<file path="src/rtl/sincos_pkg.sv">
// Shared definitions for the sin/cos request arbiter: FSM state encoding and
// default widths/limits for the Box-Muller sin/cos sharing path.
package sincos_pkg;

  localparam int SINCOS_ADDR_W  = 33;
  localparam int SINCOS_DATA_W  = 16;
  localparam int SINCOS_TIMEOUT = 64;

  typedef enum logic [1:0] {
    ST_IDLE,
    ST_ISSUE,
    ST_WAIT,
    ST_RESP
  } state_e;

endpackage

</file>
<file path="src/rtl/sincos_req_arbiter_rr.sv">
// Two-way round-robin grant: a lone request wins outright, a tie goes to the
// requester that was not served last. Purely combinational, one-hot output.
module rr_arbiter2 (
  input  logic [1:0] req_valid_i,
  input  logic       last_grant_i,
  output logic [1:0] grant_o
);

  always_comb begin
    grant_o = 2'b00;
    unique case (req_valid_i)
      2'b01:   grant_o = 2'b01;
      2'b10:   grant_o = 2'b10;
      2'b11:   grant_o = last_grant_i ? 2'b01 : 2'b10;
      default: grant_o = 2'b00;
    endcase
  end

endmodule

</file>
<file path="src/rtl/sincos_req_arbiter.sv">
// Shares one sin/cos interpolation unit between two requesters: grant, restart,
// wait for done, return result. Optional WAIT watchdog: SINCOS_TIMEOUT_EN.
module sincos_req_arbiter
  import sincos_pkg::*;
#(
  parameter int ADDR_W  = SINCOS_ADDR_W,
  parameter int DATA_W  = SINCOS_DATA_W,
  parameter int TIMEOUT = SINCOS_TIMEOUT
) (
  input  logic                clk,
  input  logic                reset,
  input  logic [1:0]          req_valid,
  input  logic [2*ADDR_W-1:0] req_addr,
  output logic [1:0]          req_ready,
  output logic                su_reset,
  output logic                su_enable,
  output logic [ADDR_W-1:0]   su_address,
  input  logic                su_done,
  input  logic [DATA_W-1:0]   su_sin,
  input  logic [DATA_W-1:0]   su_cos,
  output logic [1:0]          rsp_valid,
  input  logic [1:0]          rsp_ready,
  output logic [DATA_W-1:0]   rsp_sin,
  output logic [DATA_W-1:0]   rsp_cos,
  output logic                rsp_err,
  output logic                busy
);

  state_e              state_q, state_d;
  logic [ADDR_W-1:0]   addr_q, addr_d;
  logic                id_q, id_d;
  logic                last_q, last_d;
  logic [DATA_W-1:0]   sin_q, sin_d;
  logic [DATA_W-1:0]   cos_q, cos_d;
  logic [1:0]          grant;

`ifdef SINCOS_TIMEOUT_EN
  localparam int CNT_W = $clog2(TIMEOUT + 1);
  logic [CNT_W-1:0]    cnt_q, cnt_d;
  logic                err_q, err_d;
`endif

  rr_arbiter2 u_arb (
    .req_valid_i  (req_valid),
    .last_grant_i (last_q),
    .grant_o      (grant)
  );

  // Next-state logic; su_done is only looked at in WAIT, so a level left high
  // from the previous operation cannot complete the restart in ISSUE.
  always_comb begin
    state_d   = state_q;
    addr_d    = addr_q;
    id_d      = id_q;
    last_d    = last_q;
    sin_d     = sin_q;
    cos_d     = cos_q;
    req_ready = 2'b00;
`ifdef SINCOS_TIMEOUT_EN
    cnt_d     = cnt_q;
    err_d     = err_q;
`endif
    unique case (state_q)
      ST_IDLE: begin
        if (!reset && (grant != 2'b00)) begin
          req_ready = grant;
          addr_d    = grant[1] ? req_addr[2*ADDR_W-1:ADDR_W] : req_addr[ADDR_W-1:0];
          id_d      = grant[1];
          state_d   = ST_ISSUE;
        end
      end
      ST_ISSUE: begin
        state_d = ST_WAIT;
`ifdef SINCOS_TIMEOUT_EN
        cnt_d   = '0;
`endif
      end
      ST_WAIT: begin
        if (su_done) begin
          sin_d   = su_sin;
          cos_d   = su_cos;
`ifdef SINCOS_TIMEOUT_EN
          err_d   = 1'b0;
`endif
          state_d = ST_RESP;
        end
`ifdef SINCOS_TIMEOUT_EN
        else if (cnt_q == CNT_W'(TIMEOUT - 1)) begin
          sin_d   = '0;
          cos_d   = '0;
          err_d   = 1'b1;
          state_d = ST_RESP;
        end else begin
          cnt_d = cnt_q + CNT_W'(1);
        end
`endif
      end
      ST_RESP: begin
        if (rsp_ready[id_q]) begin
          last_d  = id_q;
          state_d = ST_IDLE;
        end
      end
      default: state_d = ST_IDLE;
    endcase
  end

  // State and datapath registers with synchronous active-high reset.
  always_ff @(posedge clk) begin
    if (reset) begin
      state_q <= ST_IDLE;
      addr_q  <= '0;
      id_q    <= 1'b0;
      last_q  <= 1'b1;
      sin_q   <= '0;
      cos_q   <= '0;
`ifdef SINCOS_TIMEOUT_EN
      cnt_q   <= '0;
      err_q   <= 1'b0;
`endif
    end else begin
      state_q <= state_d;
      addr_q  <= addr_d;
      id_q    <= id_d;
      last_q  <= last_d;
      sin_q   <= sin_d;
      cos_q   <= cos_d;
`ifdef SINCOS_TIMEOUT_EN
      cnt_q   <= cnt_d;
      err_q   <= err_d;
`endif
    end
  end

  assign su_reset   = reset | (state_q == ST_ISSUE);
  assign su_enable  = (state_q == ST_WAIT);
  assign su_address = addr_q;
  assign rsp_valid  = (state_q == ST_RESP) ? (id_q ? 2'b10 : 2'b01) : 2'b00;
  assign rsp_sin    = sin_q;
  assign rsp_cos    = cos_q;
  assign busy       = (state_q != ST_IDLE);
`ifdef SINCOS_TIMEOUT_EN
  assign rsp_err    = err_q;
`else
  assign rsp_err    = 1'b0;
`endif

endmodule

</file>
<file path="config.mk">
export PLATFORM = asap7
export DESIGN_NAME = sincos_req_arbiter
export DESIGN_NICKNAME = d
export VERILOG_FILES = /design/src/rtl/sincos_pkg.sv /design/src/rtl/sincos_req_arbiter_rr.sv /design/src/rtl/sincos_req_arbiter.sv
export SDC_FILE = /design/constraint.sdc
export NUM_CORES = 1
export LEC_CHECK = 0
export BUFFER_PORTS_ARGS = -buffer_cell BUFx2_ASAP7_75t_R
export CORE_UTILIZATION = 44
export CORNER = BC
export CTS_CLUSTER_SIZE = 8
export DETAILED_ROUTE_END_ITERATION = 8
export PLACE_DENSITY = 0.89
export SLEW_MARGIN = 40
export SYNTH_ARGS = -nofsm -noshare
export SYNTH_HDL_FRONTEND = slang
export SYNTH_HIERARCHICAL = 1
export SYNTH_MINIMUM_KEEP_SIZE = 0
export SYNTH_SLANG_ARGS = --single-unit
</file>
<file path="constraint.sdc">
# times in ps, capacitances in fF
create_clock -name clk -period 195 [get_ports clk]
set_clock_uncertainty 20 [all_clocks]
set_input_delay 19.5 -clock clk [delete_from_list [all_inputs] [get_ports clk]]
set_output_delay 19.5 -clock clk [all_outputs]
set_load 5 [all_outputs]
</file>
==> After elaboration in Yosys (flattened, before gate mapping) <==
Cells that the tools add are included.
{ "totals": {"regBits": 69, "inputBits": 105} }
{ "op_classes": {"order_cmp": 1, "n_eq_ne": 9, "muxes": 13, "bitwise": 1, "n_reduce_logical": 9} }
{ "op_table": {"columns": ["operator", "count"], "rows": [
  ["33-bit two-way mux", 1],
  ["2-bit two-way mux", 8],
  ["2-bit equality test (second input constant)", 4],
  ["2-bit one-hot mux with 4 select lines", 1],
  ["2-bit one-hot mux with 3 select lines", 1],
  ["2-bit AND reduction", 3],
  ["2-bit by 1-bit equality test with 1-bit output (second input constant)", 2],
  ["2-bit inequality test (second input constant)", 2],
  ["2-bit nonzero test", 2],
  ["3-bit AND reduction", 1],
  ["2-bit zero test", 1],
  ["1-bit by 2-bit less-than comparator with 1-bit output (second input constant)", 1],
  ["1-bit two-way mux", 2],
  ["2-bit by 1-bit inequality test with 1-bit output (second input constant)", 1],
  ["1-bit logical AND", 1],
  ["1-bit zero test", 1],
  ["1-bit OR", 1]
]} }

==> Longest topological paths before layout <==
Gate-level depths: netlist of the first run.
{ "logic_depth": {"depth_word": 6, "depth_mapped": 8} }

==> Cells and area by module <==
The synthesis of the first run kept the hierarchy.
{ "by_module_without_submodules": {"columns": ["module", "instances", "cells_per_inst", "area_each_um2"], "rows": [
  ["sincos_req_arbiter", 1, 391, 48.785],
  ["rr_arbiter2", 1, 3, 0.277]
]} }

==> Least setup slack after synthesis of the first run <==
No wires, ideal clock.
{ "synth_path": {"kind": "register to register", "from": "reg state_q[0]", "to": "reg sin_q[6] (netlist: rsp_sin[6])", "setup_ps": 15.2, "arrival_time_ps": 158.6, "setup_slack_ps": 1.2, "stages_incl_launch_ff": 7, "path_buffers": 2, "path_cell_list": "DFFHQNx1 INVx1 OR3x1 BUFx3 BUFx6f NAND2x1 OA211x2"} }
{ "synth_via": {"elab_chain_len": 2} }
{ "synth_lines": {"columns": ["element", "line_no", "rtl"], "rows": [
  ["start, declared", "sincos_req_arbiter.sv:29", "state_e state_q, state_d;"],
  ["start signal, assigned", "sincos_req_arbiter.sv:122", "state_q <= state_d;"],
  ["2-bit equality test", "sincos_req_arbiter.sv:63", "unique case (state_q)"],
  ["2-bit AND reduction (no source line)", null, null],
  ["end signal, assigned", "sincos_req_arbiter.sv:126", "sin_q <= sin_d;"],
  ["end, declared", "sincos_req_arbiter.sv:33", "logic [DATA_W-1:0] sin_q, sin_d;"]
]} }
No other way between the ends.
A chain may end at the register's enable or synchronous reset.

==> Worst setup path after layout of the first run <==
{ "layout_path": {"from": "reg last_q", "to": "out req_ready[0]"} }
{ "layout_via": {"elab_chain_len": 6} }
{ "layout_lines": {"columns": ["element", "line_no", "rtl"], "rows": [
  ["start, declared", "sincos_req_arbiter.sv:32", "logic last_q, last_d;"],
  ["start signal, assigned", "sincos_req_arbiter.sv:125", "last_q <= last_d;"],
  ["2-bit two-way mux", "sincos_req_arbiter_rr.sv:14", "2'b11: grant_o = last_grant_i ? 2'b01 : 2'b10;"],
  ["2-bit one-hot mux with 3 select lines", "sincos_req_arbiter_rr.sv:11", "unique case (req_valid_i)"],
  ["via grant[1]", "sincos_req_arbiter.sv:35", "logic [1:0] grant;"],
  ["2-bit nonzero test", "sincos_req_arbiter.sv:65", "if (!reset && (grant != 2'b00)) begin"],
  ["1-bit logical AND", "sincos_req_arbiter.sv:65", null],
  ["2-bit two-way mux", "sincos_req_arbiter.sv:65", null],
  ["2-bit two-way mux", "sincos_req_arbiter.sv:63", null],
  ["end, declared", "sincos_req_arbiter.sv:14", "output logic [1:0] req_ready,"]
]} }
The timed path passes the listed nets, and every way through them passes these cells.

==> flow_summary.ini, run 1 <==
[pwr]
p_per_area_nw_per_um2 = 18500
power_mw = 1.59
max-vdd-ir-drop_mv = 8.21
p_leak_nw = 52.9

[floorplan]
ioPinCount = 178
start_util_pct = 45.4
dieArea_um2 = 158
fp.dieH_um = 12.6
core_um2 = 108
die_width_um = 12.6
fp-row-count = 38

[detailed_routing]
via_per_inst = 6.00
wl_m3_um = 945
postRouteAntennaNets = 0
drt-initial-drc-count = 79
top_layer_used = M5
wirelength_m2_um = 552
wl_per_cell_um = 1.97
dr.pass1.iters = 4
wl_m4_um = 174
wirelength_um = 1780
vias = 5422
drc = 0

[critical_path]
crit_path_max_fanout = 4
critPathArrivalTime_ps = 182
startpoint_type = flop
cp.required_ps = 156
endpoint_kind = output pin
critPathKind = flop to output pin

[synth]
netlist_area_um2 = 49.1
ys_ff_latch = 69
yosysWarnings = 33
synth.distinct_cells = 21
synth.yosys.seq_area_share_pct = 41.0
synth_nets = 499
syn_inst = 394
synth.avg_cell_area_um2 = 0.125

[status]
status = finished, violations left
violations = negative setup slack

[clock_network]
path_clk_slew_ps = 30
clk_latency_ps = 46
clock-sinks = 69
root_buffer = BUFx2
ctsHtreeMaxLevel = 3
cts.path.max_buffers = 2
cts_tree = done
cts_buffers = 9

[grt]
grt_max_degree = 34
grt_pass1_vias = 4837
grt_usage_pct = 10.9
overflow = 0
grt_pass1_wl_um = 2260

[cells_and_area]
final_common_cell = BUFx2
nFillCells = 403
mostFrequentLayoutCells = BUFx2 (420), INVx1 (102), DFFHQNx1 (67), NAND2x1 (65), OA211x2 (65)
drive_gt1_share_pct = 66.3
nets = 928
syn_to_final_growth_pct = 75.1
diodes = 0
instances_no_fill = 904
final_util_pct = 79.5

[place]
io_buffers = 176
hpwlAfterDp_um = 902
gp_congestion = 0.543
dp.cells = 636
dpl_worst_slack_ps = 0.282

[timing]
finalMaxSlewViolations = 0
hold_violations = 0
max_freq_mhz = 4520
period_share_pct = 114
setup_viol = 40
worst_pin_slew_ps = 56.1
timing.final.crit_period_ps = 221
rsz0062_at_grt = yes
setup_slack_ps = -26.5
slew_headroom_pct = 82.5
fin_hold_ws_ps = 1.73

[run]
drv_cap = 0

[worst_hold_path]
hold_path.class = input pin to flop
==> critical path, cell delays in order (launching register included) <==
cell	delay, ps
DFFHQNx1	43
INVx2	9
AOI21x1	17
NOR2x2	16
NOR3x2	14
AND2x2	19
BUFx6f	14
==> cells in the mapped netlist (all sizes together) <==
| cell type | n | area share [%] |
|---|---|---|
| NOR3 | 1 | 0.59 |
| NAND2 | 67 | 12 |
| AO221 | 1 | 0.30 |
| INV | 105 | 9.4 |
| OA21 | 2 | 0.42 |
| AOI211 | 33 | 12 |
| BUF | 31 | 5.3 |
| AOI21 | 2 | 0.48 |
| OR3 | 4 | 0.71 |
| AO21 | 3 | 0.53 |
| DFFHQN | 69 | 41 |
| TIELO | 1 | 0.089 |
| AND3 | 1 | 0.18 |
| AND2 | 5 | 0.89 |
| OA211 | 65 | 15 |
| NOR2 | 4 | 0.83 |
==> layout make-up <==
cell class	instances	area, µm²	share of cell area (%)
tie cells	1	0.0437	0.0509
well taps	76	2.22	2.58
clock inverters	4	0.321	0.373
inverters	105	4.67	5.43
multi-input cells	188	22.0	25.6
repair buffers	449	35.2	41.0
flip-flops and latches	69	20.1	23.5
clock buffers	12	1.33	1.54
==> what timing repair did <==
| action | 4_1_cts | 5_1_grt |
|---|---|---|
| pin swaps | 6 | 20 |
| endpoints found under the hold margin | 69 | 68 |
| endpoints found under the setup margin | 33 | 47 |
| resized for setup | 23 | 21 |
| cloned | 0 | 4 |
| setup buffers | 6 | 4 |
| hold buffers | 133 | 108 |
==> kinds of logic after synthesis <==
| logic type | after synthesis | synth area share, % |
|---|---|---|
| flip-flops | 69 | 41.0 |
| other | 1 | 0.0892 |
| buffers and inverters | 136 | 14.7 |
| AND/OR/NAND/NOR | 82 | 15.3 |
| AO/OA/AOI/OAI | 106 | 28.9 |
==> path summary, 6_finish.rpt <==
kind                                      from        endpoint  slack (ps)  cells after the start
worst max register to register          last_q  su_address[16]         -20                      9
worst max-delay path                    last_q    req_ready[0]         -26                      6
worst min register to register  su_address[27]  su_address[27]          21                      1
worst min-delay path                     reset  su_address[29]           2                      4
==> through the flow <==
stage / instance area, µm² / setup TNS [ps]
after floorplan: 49.1 / 0
after global placement: 64.0 / 0
after detailed placement: 64.0 / 0
after CTS: 76.5 / -361
after global routing: 85.9 / -751
final: 85.9 / -598
==> registers in the layout, indices dropped and copies added (netlist names) <==
register    count
id_q            1
last_q          1
rsp_cos        16
rsp_sin        16
state_q         2
su_address     33
==> where the power goes <==
part           switching, mW  internal [mW]
logic                  0.274          0.289
registers             0.0377          0.606
clock network          0.212          0.167
==> metal layers <==
layer | global-route usage, % | up-vias
M1 | - | 2116
M2 | 21.3 | 2766
M3 | 22.9 | 436
M4 | 4.04 | 104
M5 | 4.61 | 0
M6 | 0 | 0
M7 | 0 | -
Note: power is estimated with default switching activity, not from simulation.
==> inputs of run 2 (changes only) <==
- SETUP_SLACK_MARGIN: unset -> 30.0
==> flow_summary.ini, run 2 (same netlist as run 1, synthesis figures left out) <==
[status]
status = finished, violations left
violations = negative setup slack

[critical_path]
critPathKind = flop to output pin
cp.required_ps = 156
critPathTopFamily = flip-flops
max_stage_delay_ps = 42
crit_top_cell = BUFx6f
endpoint_kind = output pin
path_buf_inv = 3
crit_path_cell_trace = INVx2 -> OA21x2 -> NOR2x2 -> NOR3x2 -> BUFx6f -> AND2x4 -> BUFx6f
crit_path_max_fanout = 3
startpoint_type = flop
critPathArrivalTime_ps = 190
cp_slowest_cell = DFFHQNx1

[timing]
max_freq_mhz = 4350
setup_slack_ps = -34.8
setup_viol = 73
finalMaxSlewViolations = 0
worst_pin_slew_ps = 78.1
slew_headroom_pct = 75.6
hold_violations = 0
rsz0062_at_grt = yes
timing.final.crit_period_ps = 230
fin_hold_ws_ps = 1.90
period_share_pct = 118

[detailed_routing]
drc = 0
postRouteAntennaNets = 0
wirelength_um = 1920
vias = 5779
via_per_inst = 6.09
wl_per_cell_um = 2.02
dr.pass1.iters = 3
drt-initial-drc-count = 107

[run]
drv_cap = 0

[grt]
grt_usage_pct = 11.6
grt_pass1_vias = 4971
overflow = 0
grt_pass1_wl_um = 2410
grt_max_degree = 34

[place]
gp_congestion = 0.542
hpwlAfterDp_um = 914
io_buffers = 176
dpl_worst_slack_ps = 7.24

[cells_and_area]
diodes = 0
largest_register_ffs = 33
final_util_pct = 85.9
nets = 973
syn_to_final_growth_pct = 89.1
final_common_cell = BUFx2
drive_gt1_share_pct = 69.5
mostFrequentLayoutCells = BUFx2 (401), INVx1 (102), DFFHQNx1 (67), OA211x2 (65), BUFx3 (62)

[pwr]
p_leak_nw = 62.1
p_per_area_nw_per_um2 = 20500
max-vdd-ir-drop_mv = 15.2

[floorplan]
die_width_um = 12.6
dieArea_um2 = 158
fp.dieH_um = 12.6
ioPinCount = 178
core_um2 = 108
fp-row-count = 38
start_util_pct = 45.4

[clock_network]
path_clk_slew_ps = 27
root_buffer = BUFx2
cts_buffers = 9
cts.path.max_buffers = 2
cts_tree = done
ctsHtreeMaxLevel = 3
clk_latency_ps = 46
clock-sinks = 69

[worst_hold_path]
hold_path.class = input pin to flop
[run 2: changes by cell type in the layout (fill, tap and decap cells not counted), sizes merged]
cell  delta
BUF     +48
INV      -4
OR3      +1
[run 2: timing repair]
action,4_1_cts,5_1_grt
setup buffers,12,37
gates resized for setup,69,39
endpoints found under the hold margin,68,67
gates cloned,10,3
pin swaps,19,22
hold buffers,135,101
endpoints found under the setup margin,74,111
[run 2: final timing paths]
check	startpoint	to	slack (ps)	depth (start not counted)
worst max register to register	last_q	su_address[5]	-25	10
worst min-delay path	reset	state_q[0]	2	4
worst min register to register	su_address[32]	su_address[32]	22	1
worst max-delay path	last_q	req_ready[1]	-35	7
[run 2: power breakdown]
group | total, mW | internal, mW | switching, mW
clock network | 0.616 | 0.404 | 0.211
registers | 0.641 | 0.606 | 0.0357
logic | 0.642 | 0.344 | 0.298
total | 1.90 | 1.35 | 0.546
[run 2: tightest hold or removal path, stage by stage]
cell and delay [ps]:
BUFx2 16, BUFx2 17, BUFx3 18, AOI21x1 8
[run 2: area by class of cell]
| type | instances | area, µm² |
|---|---|---|
| timing repair buffer | 493 | 39.9 |
| tie | 1 | 0.0437 |
| fill | 350 | 15.3 |
| sequential | 69 | 20.1 |
| clock buffer | 16 | 2.90 |
| multi-input combinational | 189 | 22.9 |
| tap | 76 | 2.22 |
| inverter | 105 | 4.67 |
[run 2: stage by stage]
stage,power [mW],setup TNS [ps],std cells,cell area (µm²)
2_1_floorplan,0.945,0,394,49.8
3_3_place_gp,1.06,0,635,63.9
3_5_place_dp,1.06,0,635,63.9
4_1_cts,1.77,-552,808,80.5
5_1_grt,1.94,-1604,949,92.8
6_report,1.90,-1361,949,92.8
[run 2: routing by layer]
metal	GRT usage, %	share of wire, %	wire length (µm)
M3	24.7	54	1030
M2	22.2	30	578
M5	5.22	6.0	116
M6	0	0	0
M7	0	0	0
M4	4.51	9.9	191
==> inputs of run 3 (changes only) <==
- CELL_PAD_IN_SITES_DETAIL_PLACEMENT: unset -> 2
- CELL_PAD_IN_SITES_GLOBAL_PLACEMENT: unset -> 2
- CORE_UTILIZATION: 44 -> 26
- PLACE_DENSITY: 0.89 -> 0.9
==> flow_summary.ini, run 3 (same netlist as run 1, synthesis figures left out) <==
[status]
status = finished, violations left
violations = negative setup slack

[timing]
slew_headroom_pct = 80.4
finalMaxSlewViolations = 0
timing.final.crit_period_ps = 227
period_share_pct = 117
rsz0062_at_grt = yes
setup_viol = 70
max_freq_mhz = 4400
setup_slack_ps = -32.3
worst_pin_slew_ps = 62.8
fin_setup_tns_ps = -979
fin_hold_ws_ps = 3.52
hold_violations = 0

[floorplan]
core_um2 = 184
fp-row-count = 50
dieArea_um2 = 248
start_util_pct = 26.6
ioPinCount = 178
die_width_um = 15.7
fp.dieH_um = 15.7

[critical_path]
cp.required_ps = 156
timing.rr.end = su_address[15]
endpoint_kind = output pin
r2r_slack_ps = -29
critPathKind = flop to output pin
startpoint_type = flop
reg2reg_from = last_q
crit_path_max_fanout = 3
critPathArrivalTime_ps = 188
r2r_cells = 10

[pwr]
max-vdd-ir-drop_mv = 4.98
power_mw = 1.68
cellInternalPower_mw = 1.14
switchingPower_mw = 0.534
p_seq_share_pct = 38.6
p_leak_nw = 61.5
swShare_pct = 31.8
p_comb_share_pct = 38.5
p_per_area_nw_per_um2 = 18100
clkPwrFrac_pct = 22.9

[clock_network]
ctsHtreeMaxLevel = 3
cts_tree = done
root_buffer = BUFx4
clk_latency_ps = 46
cts_buffers = 9
cts.path.max_buffers = 2
path_clk_slew_ps = 18
clock-sinks = 69

[detailed_routing]
wl_per_cell_um = 2.51
wirelength_um = 2410
postRouteAntennaNets = 0
drc = 0
vias = 5631
via_per_inst = 5.88
dr.pass1.iters = 3
drt-initial-drc-count = 105

[grt]
grt_pass1_wl_um = 3030
use_m2_pct = 17.5
overflow = 0
grt.m3_usage_pct = 23.4
grt_max_degree = 22
grt_pass1_vias = 5471
top_usage_layer = M3
use_m4_pct = 3.64
grt_usage_pct = 9.96

[cells_and_area]
diodes = 0
drive_gt1_share_pct = 70.0
nets = 959
syn_to_final_growth_pct = 88.8
instances_no_fill = 958
nFillCells = 1356
largest_register_ffs = 33
final_common_cell = BUFx2
mostFrequentLayoutCells = BUFx2 (395), INVx1 (102), DFFHQNx1 (67), OA211x2 (65), NAND2x1 (44)

[worst_hold_path]
min_to = su_address[17]
hold_path.class = input pin to flop
whs_path_depth = 3
min-delay-start = reset

[place]
dp.cells = 659
io_buffers = 176
gp_congestion = 0.538
hpwlAfterDp_um = 1160

[run]
drv_cap = 0
## run 3: worst max-delay path by stage
stage / startpoint / end / slack (ps) / cells after the start
2_1_floorplan: state_q[0] / rsp_sin[6] / 10 / 6
3_3_place_gp: last_q / req_ready[0] / 5 / 7
3_5_place_dp: last_q / req_ready[0] / 3 / 7
4_1_cts: last_q / req_ready[1] / -33 / 7
5_1_grt: last_q / req_ready[1] / -40 / 7
6_report: last_q / req_ready[1] / -32 / 7
## run 3: stage by stage
stage               utilization [%]  instance area (µm²)  setup WS [ps]
global placement               35.0                 64.5           4.64
finish                         50.2                 92.6          -32.3
global route                   50.2                 92.6          -40.1
CTS                            44.8                 82.7          -32.8
detailed placement             35.0                 64.5           2.53
floorplan                         -                 49.8           9.65
## run 3: timing repair
item	in CTS	in global routing
resized for setup	87	46
hold buffers	142	92
setup buffers	20	15
gates cloned	11	4
endpoints found under the setup margin	74	86
hold endpoints to repair	68	62
pin swaps	24	13
## run 3: area by class of cell
cell class	count	area (µm²)	share of cell area, %
clock buffers	15	1.65	1.78
inverters	105	4.65	5.02
multi-input cells	188	23.3	25.1
flip-flops and latches	69	20.1	21.8
well taps	100	2.92	3.15
tie cells	1	0.0437	0.0472
repair buffers	480	39.9	43.1
## run 3: power groups by stage
stage	Combinational (mW)	Clock (mW)	Sequential [mW]
5_1_grt	0.670	0.404	0.650
4_1_cts	0.548	0.385	0.646
3_3_place_gp	0.400	0	0.662
2_1_floorplan	0.288	0	0.657
3_5_place_dp	0.406	0	0.663
6_report	0.646	0.383	0.647
## run 3: metal layers
metal	wire length [µm]	vias up
M1	-	2177
M2	798	3055
M3	1330	296
M4	166	103
M5	110	0
M6	0	0
M7	0	-
## run 3: critical path, stage by stage (launching register included)
cell and delay [ps]:
DFFHQNx1 40, INVx2 9, OA21x2 21, NOR2x2 12
NOR3x2 13, BUFx6f 17, AND2x4 14, BUFx6f 13
